===== src/rtl/butterfly2_tw.sv =====
// Radix-2 decimation-in-frequency butterfly: x = a + b, y = (a - b) * w.
// Three ce-gated pipeline stages with per-sample rounding/scaling, saturation and a sticky overflow flag.
module butterfly2_tw #(
  parameter int width    = 16,
  parameter int tw_width = 16
) (
  input  logic                       CLK,
  input  logic                       RST,
  input  logic                       ce,
  input  logic                       valid_i,
  input  logic                       scale_i,
  input  logic signed [width-1:0]    ar,
  input  logic signed [width-1:0]    ai,
  input  logic signed [width-1:0]    br,
  input  logic signed [width-1:0]    bi,
  input  logic signed [tw_width-1:0] wr,
  input  logic signed [tw_width-1:0] wi,
  input  logic                       ovf_clr,
  output logic                       valid_o,
  output logic signed [width-1:0]    xr,
  output logic signed [width-1:0]    xi,
  output logic signed [width-1:0]    yr,
  output logic signed [width-1:0]    yi,
  output logic                       ovf_o
);

  localparam int PW = width + tw_width + 2;
  localparam int XW = width + 2;

  localparam logic signed [PW-1:0] Y_MAX   = {{(PW-width+1){1'b0}}, {(width-1){1'b1}}};
  localparam logic signed [PW-1:0] Y_MIN   = {{(PW-width+1){1'b1}}, {(width-1){1'b0}}};
  localparam logic signed [XW-1:0] X_MAX   = {{(XW-width+1){1'b0}}, {(width-1){1'b1}}};
  localparam logic signed [XW-1:0] X_MIN   = {{(XW-width+1){1'b1}}, {(width-1){1'b0}}};
  localparam logic signed [PW-1:0] Y_BIAS0 = {{(PW-tw_width+1){1'b0}}, 1'b1, {(tw_width-2){1'b0}}};
  localparam logic signed [PW-1:0] Y_BIAS1 = {{(PW-tw_width){1'b0}}, 1'b1, {(tw_width-1){1'b0}}};
  localparam logic signed [XW-1:0] X_ONE   = {{(XW-1){1'b0}}, 1'b1};

  // Returned as {clamped, value}
  function automatic logic [width:0] sat_y(input logic signed [PW-1:0] v);
    if (v > Y_MAX)      sat_y = {1'b1, Y_MAX[width-1:0]};
    else if (v < Y_MIN) sat_y = {1'b1, Y_MIN[width-1:0]};
    else                sat_y = {1'b0, v[width-1:0]};
  endfunction

  function automatic logic [width:0] sat_x(input logic signed [XW-1:0] v);
    if (v > X_MAX)      sat_x = {1'b1, X_MAX[width-1:0]};
    else if (v < X_MIN) sat_x = {1'b1, X_MIN[width-1:0]};
    else                sat_x = {1'b0, v[width-1:0]};
  endfunction

  // Stage 1 registers; the twiddle travels with its sample into the product stage
  logic                       v1, sc1;
  logic signed [width:0]      d_r1, d_i1, s_r1, s_i1;
  logic signed [tw_width-1:0] w_r1, w_i1;

  // Stage 2 registers
  logic                       v2, sc2;
  logic signed [PW-1:0]       p_r2, p_i2;
  logic signed [width:0]      s_r2, s_i2;

  // Stage 2 combinational
  logic signed [PW-1:0] dr_e, di_e, wr_e, wi_e, p_r_n, p_i_n;

  // Stage 3 combinational
  logic signed [PW-1:0] yb_r, yb_i, ys_r, ys_i;
  logic signed [XW-1:0] xe_r, xe_i, xs_r, xs_i;
  logic [width:0]       q_xr, q_xi, q_yr, q_yi;
  logic                 clamp_any;

  always_comb begin
    dr_e  = {{(PW-width-1){d_r1[width]}}, d_r1};
    di_e  = {{(PW-width-1){d_i1[width]}}, d_i1};
    wr_e  = {{(PW-tw_width){w_r1[tw_width-1]}}, w_r1};
    wi_e  = {{(PW-tw_width){w_i1[tw_width-1]}}, w_i1};
    p_r_n = dr_e * wr_e - di_e * wi_e;
    p_i_n = dr_e * wi_e + di_e * wr_e;
  end

  always_comb begin
    yb_r = p_r2 + (sc2 ? Y_BIAS1 : Y_BIAS0);
    yb_i = p_i2 + (sc2 ? Y_BIAS1 : Y_BIAS0);
    ys_r = sc2 ? (yb_r >>> tw_width) : (yb_r >>> (tw_width-1));
    ys_i = sc2 ? (yb_i >>> tw_width) : (yb_i >>> (tw_width-1));
    xe_r = {s_r2[width], s_r2};
    xe_i = {s_i2[width], s_i2};
    xs_r = sc2 ? ((xe_r + X_ONE) >>> 1) : xe_r;
    xs_i = sc2 ? ((xe_i + X_ONE) >>> 1) : xe_i;
    q_xr = sat_x(xs_r);
    q_xi = sat_x(xs_i);
    q_yr = sat_y(ys_r);
    q_yi = sat_y(ys_i);
    clamp_any = q_xr[width] | q_xi[width] | q_yr[width] | q_yi[width];
  end

  always_ff @(posedge CLK or negedge RST) begin
    if (!RST) begin
      v1   <= 1'b0;
      sc1  <= 1'b0;
      d_r1 <= '0;
      d_i1 <= '0;
      s_r1 <= '0;
      s_i1 <= '0;
      w_r1 <= '0;
      w_i1 <= '0;
    end else if (ce) begin
      v1   <= valid_i;
      sc1  <= scale_i;
      d_r1 <= {ar[width-1], ar} - {br[width-1], br};
      d_i1 <= {ai[width-1], ai} - {bi[width-1], bi};
      s_r1 <= {ar[width-1], ar} + {br[width-1], br};
      s_i1 <= {ai[width-1], ai} + {bi[width-1], bi};
      w_r1 <= wr;
      w_i1 <= wi;
    end
  end

  always_ff @(posedge CLK or negedge RST) begin
    if (!RST) begin
      v2   <= 1'b0;
      sc2  <= 1'b0;
      p_r2 <= '0;
      p_i2 <= '0;
      s_r2 <= '0;
      s_i2 <= '0;
    end else if (ce) begin
      v2   <= v1;
      sc2  <= sc1;
      p_r2 <= p_r_n;
      p_i2 <= p_i_n;
      s_r2 <= s_r1;
      s_i2 <= s_i1;
    end
  end

  always_ff @(posedge CLK or negedge RST) begin
    if (!RST) begin
      valid_o <= 1'b0;
      xr      <= '0;
      xi      <= '0;
      yr      <= '0;
      yi      <= '0;
    end else if (ce) begin
      valid_o <= v2;
      xr      <= q_xr[width-1:0];
      xi      <= q_xi[width-1:0];
      yr      <= q_yr[width-1:0];
      yi      <= q_yi[width-1:0];
    end
  end

  // Clear is honoured even while the pipe is stalled; a same-cycle set overrides it
  always_ff @(posedge CLK or negedge RST) begin
    if (!RST)                          ovf_o <= 1'b0;
    else if (ce && v2 && clamp_any)    ovf_o <= 1'b1;
    else if (ovf_clr)                  ovf_o <= 1'b0;
  end

endmodule


===== config.mk =====
export PLATFORM = asap7
export DESIGN_NAME = butterfly2_tw
export DESIGN_NICKNAME = d
export VERILOG_FILES = /design/src/rtl/butterfly2_tw.sv
export SDC_FILE = /design/constraint.sdc
export NUM_CORES = 2
export LEC_CHECK = 0
export ABC_AREA = 0
export BUFFER_PORTS_ARGS = -buffer_cell BUFx2_ASAP7_75t_R
export CELL_PAD_IN_SITES_DETAIL_PLACEMENT = 1
export CELL_PAD_IN_SITES_GLOBAL_PLACEMENT = 2
export CORE_AREA = 1.2 1.2 59.2 36.2
export CORNER = BC
export CTS_BUF_LIST = BUFx2_ASAP7_75t_R BUFx4_ASAP7_75t_R BUFx8_ASAP7_75t_R
export CTS_CLUSTER_SIZE = 8
export DETAILED_ROUTE_END_ITERATION = 10
export DIE_AREA = 0 0 60.4 37.4
export GPL_TIMING_DRIVEN = 0
export HOLD_SLACK_MARGIN = 10.0
export PLACE_DENSITY = 0.93
export SLEW_MARGIN = 20
export SYNTH_ARGS = -nofsm -noshare
export SYNTH_HDL_FRONTEND = slang
export SYNTH_SLANG_ARGS = --single-unit

===== constraint.sdc =====
# times in ps, capacitances in fF
create_clock -name CLK -period 2450 [get_ports CLK]
set_input_delay 367.5 -clock CLK [delete_from_list [all_inputs] [get_ports CLK]]
set_output_delay 367.5 -clock CLK [all_outputs]
set_load 1 [all_outputs]

===== asap7_excerpts/config.mk =====
# Some lines of asap7/config.mk
# The design's config.mk overrides what is set with ?=.
export DONT_USE_CELLS          = *x1p*_ASAP7* *xp*_ASAP7*
export DONT_USE_CELLS          += SDF* ICG*
export IO_PLACER_H             ?= M4
export IO_PLACER_V             ?= M5
export MIN_ROUTING_LAYER       ?= M2
export MIN_CLK_ROUTING_LAYER   ?= M4
export MAX_ROUTING_LAYER       ?= M7

===== asap7_excerpts/tech.lef =====
# Some lines of asap7/lef/asap7_tech_1x_201209.lef
LAYER M1
  TYPE ROUTING ;
  DIRECTION VERTICAL ;
  PITCH 0.036 ;
  WIDTH 0.018 ;
END M1
LAYER M2
  TYPE ROUTING ;
  DIRECTION HORIZONTAL ;
  WIDTH 0.018 ;
  PITCH 0.045 0.036 ;
END M2
LAYER M3
  TYPE ROUTING ;
  DIRECTION VERTICAL ;
  PITCH 0.036 ;
  WIDTH 0.018 ;
END M3
LAYER M4
  TYPE ROUTING ;
  DIRECTION HORIZONTAL ;
  PITCH 0.048 ;
  WIDTH 0.024 ;
END M4
LAYER M5
  TYPE ROUTING ;
  DIRECTION VERTICAL ;
  PITCH 0.048 ;
  WIDTH 0.024 ;
END M5
LAYER M6
  TYPE ROUTING ;
  DIRECTION HORIZONTAL ;
  PITCH 0.064 ;
  WIDTH 0.032 ;
END M6
LAYER M7
  TYPE ROUTING ;
  DIRECTION VERTICAL ;
  PITCH 0.064 ;
  WIDTH 0.032 ;
  TYPE ROUTING ;
  DIRECTION VERTICAL ;
END M7
# Some lines of asap7/lef/asap7sc7p5t_28_R_1x_220121a.lef
SITE asap7sc7p5t
  CLASS CORE ;
  SIZE 0.054 BY 0.270 ;
END asap7sc7p5t

===== asap7_excerpts/setRC.tcl =====
# Some lines of asap7/setRC.tcl
# Resistance in kohm and capacitance in fF, per um of wire. Final timing uses extracted values instead.
set_layer_rc -layer M2 -resistance 4.62311E-02 -capacitance 1.84542E-01
set_layer_rc -layer M3 -resistance 3.63251E-02 -capacitance 1.53955E-01
set_layer_rc -layer M4 -resistance 2.03083E-02 -capacitance 1.89434E-01
set_layer_rc -layer M5 -resistance 1.93005E-02 -capacitance 1.71593E-01
set_layer_rc -layer M6 -resistance 1.18619E-02 -capacitance 1.76146E-01
set_layer_rc -layer M7 -resistance 1.25311E-02 -capacitance 1.47030E-01
set_wire_rc -signal -resistance 3.23151E-02 -capacitance 1.73323E-01
set_wire_rc -clock -resistance 5.13971E-02 -capacitance 1.44549E-01

===== asap7_excerpts/cells.lib =====
/* An excerpt, not the whole library; the values are those that the flow read. It holds, for a
   selection of cell families, the type with the most total area after synthesis. It also covers
   part of the worst setup path after synthesis. Some of that path's arcs have their delay table,
   with only the index points near the path's slews and loads. Where several tables fit an arc's
   edges, the slowest sets its delay; tables that set no delay on this path are left out. All files
   have the units and conditions of the first. Everything else is left out. */
/* asap7/lib/NLDM/asap7sc7p5t_AO_RVT_FF_nldm_211120.lib.gz */
library (asap7sc7p5t_AO_RVT_FF_nldm_211120) {
  delay_model : table_lookup;
  capacitive_load_unit (1,ff);
  leakage_power_unit : "1pW";
  time_unit : "1ps";
  voltage_unit : "1V";
  input_threshold_pct_fall : 50;
  input_threshold_pct_rise : 50;
  nom_temperature : 0;
  nom_voltage : 0.77;
  output_threshold_pct_fall : 50;
  output_threshold_pct_rise : 50;
  slew_lower_threshold_pct_fall : 10;
  slew_lower_threshold_pct_rise : 10;
  slew_upper_threshold_pct_fall : 90;
  slew_upper_threshold_pct_rise : 90;
  operating_conditions (PVT_0P77V_0C) {
    process : 1;
    temperature : 0;
    voltage : 0.77;
  }
  lu_table_template (delay_template_7x7_x1) {
    variable_1 : input_net_transition;
    variable_2 : total_output_net_capacitance;
  }
  cell (AOI21x1_ASAP7_75t_R) {
    area : 0.11664;
    pin (Y) {
      direction : output;
      function : "(!A1 * !B) + (!A2 * !B)";
      timing () {
        related_pin : "B";
        timing_sense : negative_unate;
        timing_type : combinational;
        when : "(A1 * !A2)";
        cell_rise (delay_template_7x7_x1) {
          index_1 ("20, 40, 80");
          index_2 ("5.76, 11.52");
          values ( \
            "25.2913, 39.8242", \
            "31.6689, 46.3363", \
            "41.2563, 59.0409" \
          );
        }
      }
    }
    pin (A1) {
      direction : input;
      capacitance : 1.23979;
    }
    pin (A2) {
      direction : input;
      capacitance : 1.08977;
    }
    pin (B) {
      direction : input;
      capacitance : 1.24162;
    }
  }
}
/* asap7/lib/NLDM/asap7sc7p5t_INVBUF_RVT_FF_nldm_220122.lib.gz */
library (asap7sc7p5t_INVBUF_RVT_FF_nldm_211120) {
  lu_table_template (delay_template_7x7_x1) {
    variable_1 : input_net_transition;
    variable_2 : total_output_net_capacitance;
  }
  cell (BUFx2_ASAP7_75t_R) {
    area : 0.0729;
    pin (Y) {
      direction : output;
      function : "A";
      timing () {
        related_pin : "A";
        timing_sense : positive_unate;
        timing_type : combinational;
        cell_fall (delay_template_7x7_x1) {
          index_1 ("20, 40, 80");
          index_2 ("5.76, 11.52");
          values ( \
            "24.1683, 31.066", \
            "29.1814, 36.1697", \
            "36.0939, 43.2757" \
          );
        }
      }
    }
    pin (A) {
      direction : input;
      capacitance : 0.577042;
    }
  }
  cell (INVx1_ASAP7_75t_R) {
    area : 0.04374;
    leakage_power () {
      value : 32.6162;
    }
    pin (Y) {
      direction : output;
      function : "!A";
      timing () {
        related_pin : "A";
        timing_sense : negative_unate;
        timing_type : combinational;
        cell_fall (delay_template_7x7_x1) {
          index_1 ("10, 20, 40, 80");
          index_2 ("0.72, 1.44, 2.88");
          values ( \
            "5.91043, 7.93671, 11.3697", \
            "7.4414, 10.1602, 14.3589", \
            "9.35102, 13.0167, 18.6943", \
            "11.6061, 16.525, 24.021" \
          );
        }
      }
    }
    pin (A) {
      direction : input;
      capacitance : 0.683716;
    }
  }
}
/* asap7/lib/NLDM/asap7sc7p5t_SIMPLE_RVT_FF_nldm_211120.lib.gz */
library (asap7sc7p5t_SIMPLE_RVT_FF_nldm_250407) {
  lu_table_template (delay_template_7x7) {
    variable_1 : input_net_transition;
    variable_2 : total_output_net_capacitance;
  }
  cell (AND5x1_ASAP7_75t_R) {
    area : 0.11664;
    pin (Y) {
      direction : output;
      function : "(A * B * C * D * E)";
      timing () {
        related_pin : "C";
        timing_sense : positive_unate;
        timing_type : combinational;
        cell_rise (delay_template_7x7) {
          index_1 ("5, 10");
          index_2 ("5.76, 11.52");
          values ( \
            "42.0192, 57.9313", \
            "42.8791, 58.7997" \
          );
        }
      }
    }
    pin (A) {
      direction : input;
      capacitance : 0.565781;
    }
    pin (B) {
      direction : input;
      capacitance : 0.521039;
    }
    pin (C) {
      direction : input;
      capacitance : 0.519626;
    }
    pin (D) {
      direction : input;
      capacitance : 0.519304;
    }
    pin (E) {
      direction : input;
      capacitance : 0.560405;
    }
  }
  cell (FAx1_ASAP7_75t_R) {
    area : 0.20412;
    cell_leakage_power : 145.43;
    leakage_power () {
      value : 145.43;
    }
    pin (CON) {
      direction : output;
      function : "(!A * !B) + (!A * !CI) + (!B * !CI)";
    }
    pin (SN) {
      direction : output;
      function : "(A * B * !CI) + (A * !B * CI) + (!A * B * CI) + (!A * !B * !CI)";
      timing () {
        related_pin : "CON";
        timing_sense : negative_unate;
        timing_type : combinational_rise;
        when : "(!A * !B * CI)";
        cell_rise (delay_template_7x7) {
          index_1 ("10, 20, 40");
          index_2 ("0.72, 1.44");
          values ( \
            "9.98035, 12.8611", \
            "12.8218, 16.15", \
            "16.6515, 21.0538" \
          );
        }
      }
    }
    pin (A) {
      direction : input;
      capacitance : 2.04328;
    }
    pin (B) {
      direction : input;
      capacitance : 2.24198;
    }
    pin (CI) {
      direction : input;
      capacitance : 1.65129;
    }
  }
  cell (NOR2x1_ASAP7_75t_R) {
    area : 0.08748;
    cell_leakage_power : 45.8729;
    leakage_power () {
      value : 45.8729;
    }
    pin (Y) {
      direction : output;
      function : "(!A * !B)";
    }
    pin (A) {
      direction : input;
      capacitance : 1.08944;
    }
    pin (B) {
      direction : input;
      capacitance : 1.10419;
    }
  }
  cell (XNOR2x2_ASAP7_75t_R) {
    area : 0.16038;
    cell_leakage_power : 154.365;
    leakage_power () {
      value : 154.365;
    }
    pin (Y) {
      direction : output;
      function : "(A * B) + (!A * !B)";
    }
    pin (A) {
      direction : input;
      capacitance : 1.08224;
    }
    pin (B) {
      direction : input;
      capacitance : 1.01434;
    }
  }
  cell (XOR2x2_ASAP7_75t_R) {
    area : 0.16038;
    pin (Y) {
      direction : output;
      function : "(A * !B) + (!A * B)";
      timing () {
        related_pin : "A";
        timing_sense : non_unate;
        timing_type : combinational;
        cell_rise (delay_template_7x7) {
          index_1 ("10, 20");
          index_2 ("1.44, 2.88, 5.76");
          values ( \
            "24.9618, 27.5928, 32.0635", \
            "27.5547, 30.1879, 34.6614" \
          );
        }
      }
    }
    pin (A) {
      direction : input;
      capacitance : 0.995826;
    }
    pin (B) {
      direction : input;
      capacitance : 1.08174;
    }
  }
}
/* asap7/lib/NLDM/asap7sc7p5t_SEQ_RVT_FF_nldm_220123.lib */
library (asap7sc7p5t_SEQ_RVT_FF_nldm_220123) {
  cell (DFFASRHQNx1_ASAP7_75t_R) {
    area : 0.37908;
    leakage_power () {
      value : 190.671;
    }
    pin (QN) {
      direction : output;
      function : "IQN";
    }
    pin (CLK) {
      direction : input;
      capacitance : 0.503152;
    }
    pin (D) {
      direction : input;
      capacitance : 0.623429;
    }
    pin (RESETN) {
      direction : input;
      capacitance : 0.802909;
    }
    pin (SETN) {
      direction : input;
      capacitance : 1.16446;
    }
    ff (IQN,IQNN) {
      clear : "!SETN";
      clocked_on : "CLK";
      next_state : "!D";
      preset : "!RESETN";
    }
  }
}

# Use of the excerpt's cells after synthesis
# synth_cells_by_type
cell	n	total_area_um2
FAx1	1157	236.167
DFFASRHQNx1	242	91.737
INVx1	2025	88.574
NOR2x1	917	80.219
XNOR2x2	375	60.142
BUFx2	394	28.723
XOR2x2	156	25.019
AOI21x1	65	7.582
AND5x1	3	0.350
other types (35)	1838	183.795
total	7172	802.308

# Cell delays on the worst setup path before layout
# OpenSTA, ideal clock, no wires.
# synth_path_start
path_kind	register -> register
launch_clock_arrival_ps	0.0
# synth_path_arcs
cell	pins	edge_in_out	input_slew_ps	fanout	load_cap_fF	arc_delay_ps	t_out_ps
DFFASRHQNx1	CLK -> QN	rise -> fall	0.0	3	1.84	40.6	40.6
BUFx2	A -> Y	fall -> fall	21.2	10	6.89	25.8	66.5
BUFx2	A -> Y	fall -> fall	20.2	10	6.85	25.5	92.0
BUFx2	A -> Y	fall -> fall	20.1	10	8.64	27.6	119.6
BUFx2	A -> Y	fall -> fall	24.3	10	7.89	27.8	147.4
BUFx2	A -> Y	fall -> fall	22.7	10	7.88	27.4	174.8
BUFx2	A -> Y	fall -> fall	22.6	10	11.04	31.2	206.0
AOI21x1	B -> Y	fall -> rise	30.2	4	8.95	36.6	242.6
FAx1	B -> SN	rise -> fall	58.5	6	4.78	92.8	335.4
INVx1	A -> Y	fall -> rise	73.1	6	7.86	45.9	381.3
FAx1	CI -> CON	rise -> fall	60.8	3	1.83	28.8	410.1
INVx1	A -> Y	fall -> rise	37.9	2	1.68	16.0	426.1
(+11 left out)	-	-	-	-	-	-	-
FAx1	CON -> SN	fall -> rise	28.1	1	0.68	14.2	630.8
INVx1	A -> Y	rise -> fall	27.2	1	2.04	13.2	644.0
FAx1	A -> CON	fall -> rise	16.2	1	1.08	18.8	662.8
XNOR2x2	A -> Y	rise -> fall	32.1	1	0.92	29.3	692.1
XNOR2x2	B -> Y	fall -> rise	7.7	1	1.01	20.4	712.4
XNOR2x2	B -> Y	rise -> fall	7.7	1	0.92	24.3	736.7
XNOR2x2	B -> Y	fall -> rise	7.3	1	1.01	20.3	757.0
XNOR2x2	B -> Y	rise -> rise	7.7	1	1.01	20.4	777.4
XNOR2x2	B -> Y	rise -> fall	7.7	2	2.08	26.4	803.8
XOR2x2	A -> Y	fall -> rise	10.2	2	1.49	25.1	828.9
AO211x2	B -> Y	rise -> rise	9.2	1	0.52	16.9	845.8
AND5x1	C -> Y	rise -> rise	6.9	1	0.62	28.2	873.9
# synth_path_end
t_arrival_ps	873.9
required_time_ps	2434.9
slack_ps	1561.0

==> out/results.ini <==
[status]
status=finished, final reports clean

[drt]
wl_m3_mm=11.3
wirelength_mm=28.8
first_iter_violations=1585
ant_nets=0
m2_length_mm=8.82
wl_m4_mm=7.45
dr.pass1.iters=5
vias_per_cell=7.96
routedWlPerCell_um=3.59
route.detailed.drc=0
num_vias=63800

[placed_design]
dp_hpwl_mm=24.5
place_congestion=0.704
port_buffers=164

[worst_hold_path]
min_path_type=flop to flop

[worst_setup_path]
ff2ff_path_depth=32
critPathLaunchType=flop
arrival_ps=1140
worstSetupEndpointType=flop
reg2reg_slack_ps=1366
reg2reg_from=d_r1[16]
worstSetupPathType=flop to flop
path_max_fanout=10
crit_path_top_delay_cell=FAx1
crit_top_cell=XNOR2x2
crit_end=p_i2[33]
worstPathRequired_ps=2506
worstReg2RegEnd=p_i2[33]
slowest_delay_ps=112
crit_start=d_r1[16]

[sta]
tightest_slew_ps=222
grt_setup_unrepaired=no
hold_violations=0
drv_slew=0
finClkSkew_ps=6.33
period_needed_ps=1084
relSlewSlack_pct=30.8
finalSetupTns_ps=0
fmax_mhz=923
finalSetupViolations=0
period_share_pct=44.2

[final_layout]
nNetsFinal=8879
antennaDiodeCount=0
area_growth_pct=5.31
drive_gt1_share_pct=28.8

[cts]
clkLatencyLatePin_ps=71
clockRootBuffer=BUFx8
cts_hold_buf=0
cts_tree=built
cts.sink_count=242
cts_buffers=37
clk_pin_slew_ps=11
h-tree-depth=2
cts_setup_buffers=0
cts.path.max_buffers=3
cts_resized=0

[synth]
synth.avg_cell_area_um2=0.112
synth_xor_area_share_pct=10.6
synth_seq_cells=242
yosysWarnings=1
ys_types=44
yosys.area_share.simple_pct=21.8
synthTopCellsByArea=FAx1 29%, DFFASRHQNx1 11%, INVx1 11%
synth_common_cells=2,025 x INVx1, 1,157 x FAx1, 917 x NOR2x1, 394 x BUFx2, 383 x OR2x2
synthCells=7172
synth.most_common_cell=INVx1
synth_top_area_share_pct=29.4
yosys.area.top_type=FAx1
syn_area_um2=802
synthArstFlopShare_pct=100
synth_comb_area_leader=adder cells
yosys_most_used_dff=DFFASRHQNx1
yosysSeqAreaShare_pct=11.4
synth_compound_area_share_pct=9.87
synthAdderAreaFrac_pct=31.6

[global_route]
groute.usage.overall_pct=15.1
grt_max_degree=89
grt_pass1_wl_mm=40.0
overflow=0
grt_pass1_vias=58300

[floorplanning]
fp.dieW_um=60.4
row_count=129
fp.dieArea_mm2=0.00226
pin_count=168
fp.dieH_um=37.4
start_util_pct=39.8
core_mm2=0.00202

[flow_run]
maxCapViolations=0

==> per-layer routing <==
metal,part of all wire [%],up-vias,GRT usage (%)
M7,0.18,-,0.204
M6,1.2,26,1.15
M5,2.7,215,2.25
M4,26,999,14.0
M3,39,6926,24.5
M2,31,36700,34.2
M1,-,18900,-
==> cells by family after synthesis <==
family	Yosys count
and+or+nand+nor	1977
adders and majority gates	1290
buffers and inverters	2424
AOI/OAI and AO/OA	707
DFF	242
other	1
xor gates and xnor gates	531
==> worst min-delay path by stage <==
stage             end  depth (start not counted)  slack, ps    from
3_3_place_gp    xi[5]                          1         38   xi[5]
3_5_place_dp   xi[11]                          1         38  xi[11]
6_report        yr[7]                          1         39   yr[7]
2_1_floorplan  xi[10]                          1         37  xi[10]
4_1_cts        xi[11]                          1         39  xi[11]
5_1_grt        xi[11]                          1         40  xi[11]
==> cell usage in the layout, fill, tap and decap left out, types with 29 or more instances in the layout <==
| master | netlist | routed |
|---|---|---|
| AND2x2 | 219 | 219 |
| AND3x1 | 62 | 62 |
| AO21x1 | 205 | 205 |
| AOI21x1 | 65 | 65 |
| BUFx2 | 394 | 559 |
| BUFx8 | 0 | 39 |
| DFFASRHQNx1 | 242 | 242 |
| FAx1 | 1157 | 1157 |
| INVx1 | 2025 | 2025 |
| MAJx2 | 133 | 133 |
| NAND2x1 | 171 | 171 |
| NOR2x1 | 917 | 917 |
| OA211x2 | 73 | 73 |
| OA21x2 | 202 | 202 |
| OAI21x1 | 29 | 29 |
| OR2x2 | 383 | 383 |
| OR3x1 | 148 | 148 |
| OR4x1 | 50 | 50 |
| TIEHIx1 | 1 | 242 |
| XNOR2x2 | 375 | 375 |
| XOR2x2 | 156 | 156 |
==> registers in the layout, summed over array words and instances (netlist names), 17 cells and up <==
register,flops
p_i2,20
p_r2,20
d_i1,17
s_i2,17
s_r1,17
s_r2,17
==> layout make-up <==
class / count / area [um^2]
Buffer: 399 / 29.4
Clock buffer: 40 / 6.79
Clock inverter: 4 / 0.612
Fill cell: 13500 / 1170
Inverter: 2025 / 88.6
Multi-Input combinational cell: 4505 / 593
Sequential cell: 242 / 91.7
Tap cell: 389 / 11.3
Tie cell: 242 / 10.6
Timing Repair Buffer: 168 / 13.3
==> per-stage QoR <==
step | utilization (%) | instance area (um^2) | std cells | hold WS [ps] | setup slack (ps)
after global routing | 41.9 | 845 | 8014 | 40.1 | 1346
after floorplan | - | 813 | 7413 | 36.9 | 1561
final | 41.9 | 845 | 8014 | 39.0 | 1366
after CTS | 41.8 | 844 | 8012 | 38.7 | 1379
after global placement | 41.4 | 836 | 7966 | 38.1 | 1388
after detailed placement | 41.5 | 837 | 7968 | 38.4 | 1381
==> critical path, delay by kind of cell, from the launching register on <==
family	cells	cell delay, ps
buffers and inverters	11	359
XOR/XNOR	8	201
adder cells (fa/ha/maj)	6	272
AO/OA/AOI/OAI	5	133
AND/OR/NAND/NOR	2	34
flip-flops	1	45
Power is left out: the tool's default activity adds up to more than one toggle a clock period on the data nets, which glitch-free logic cannot reach.
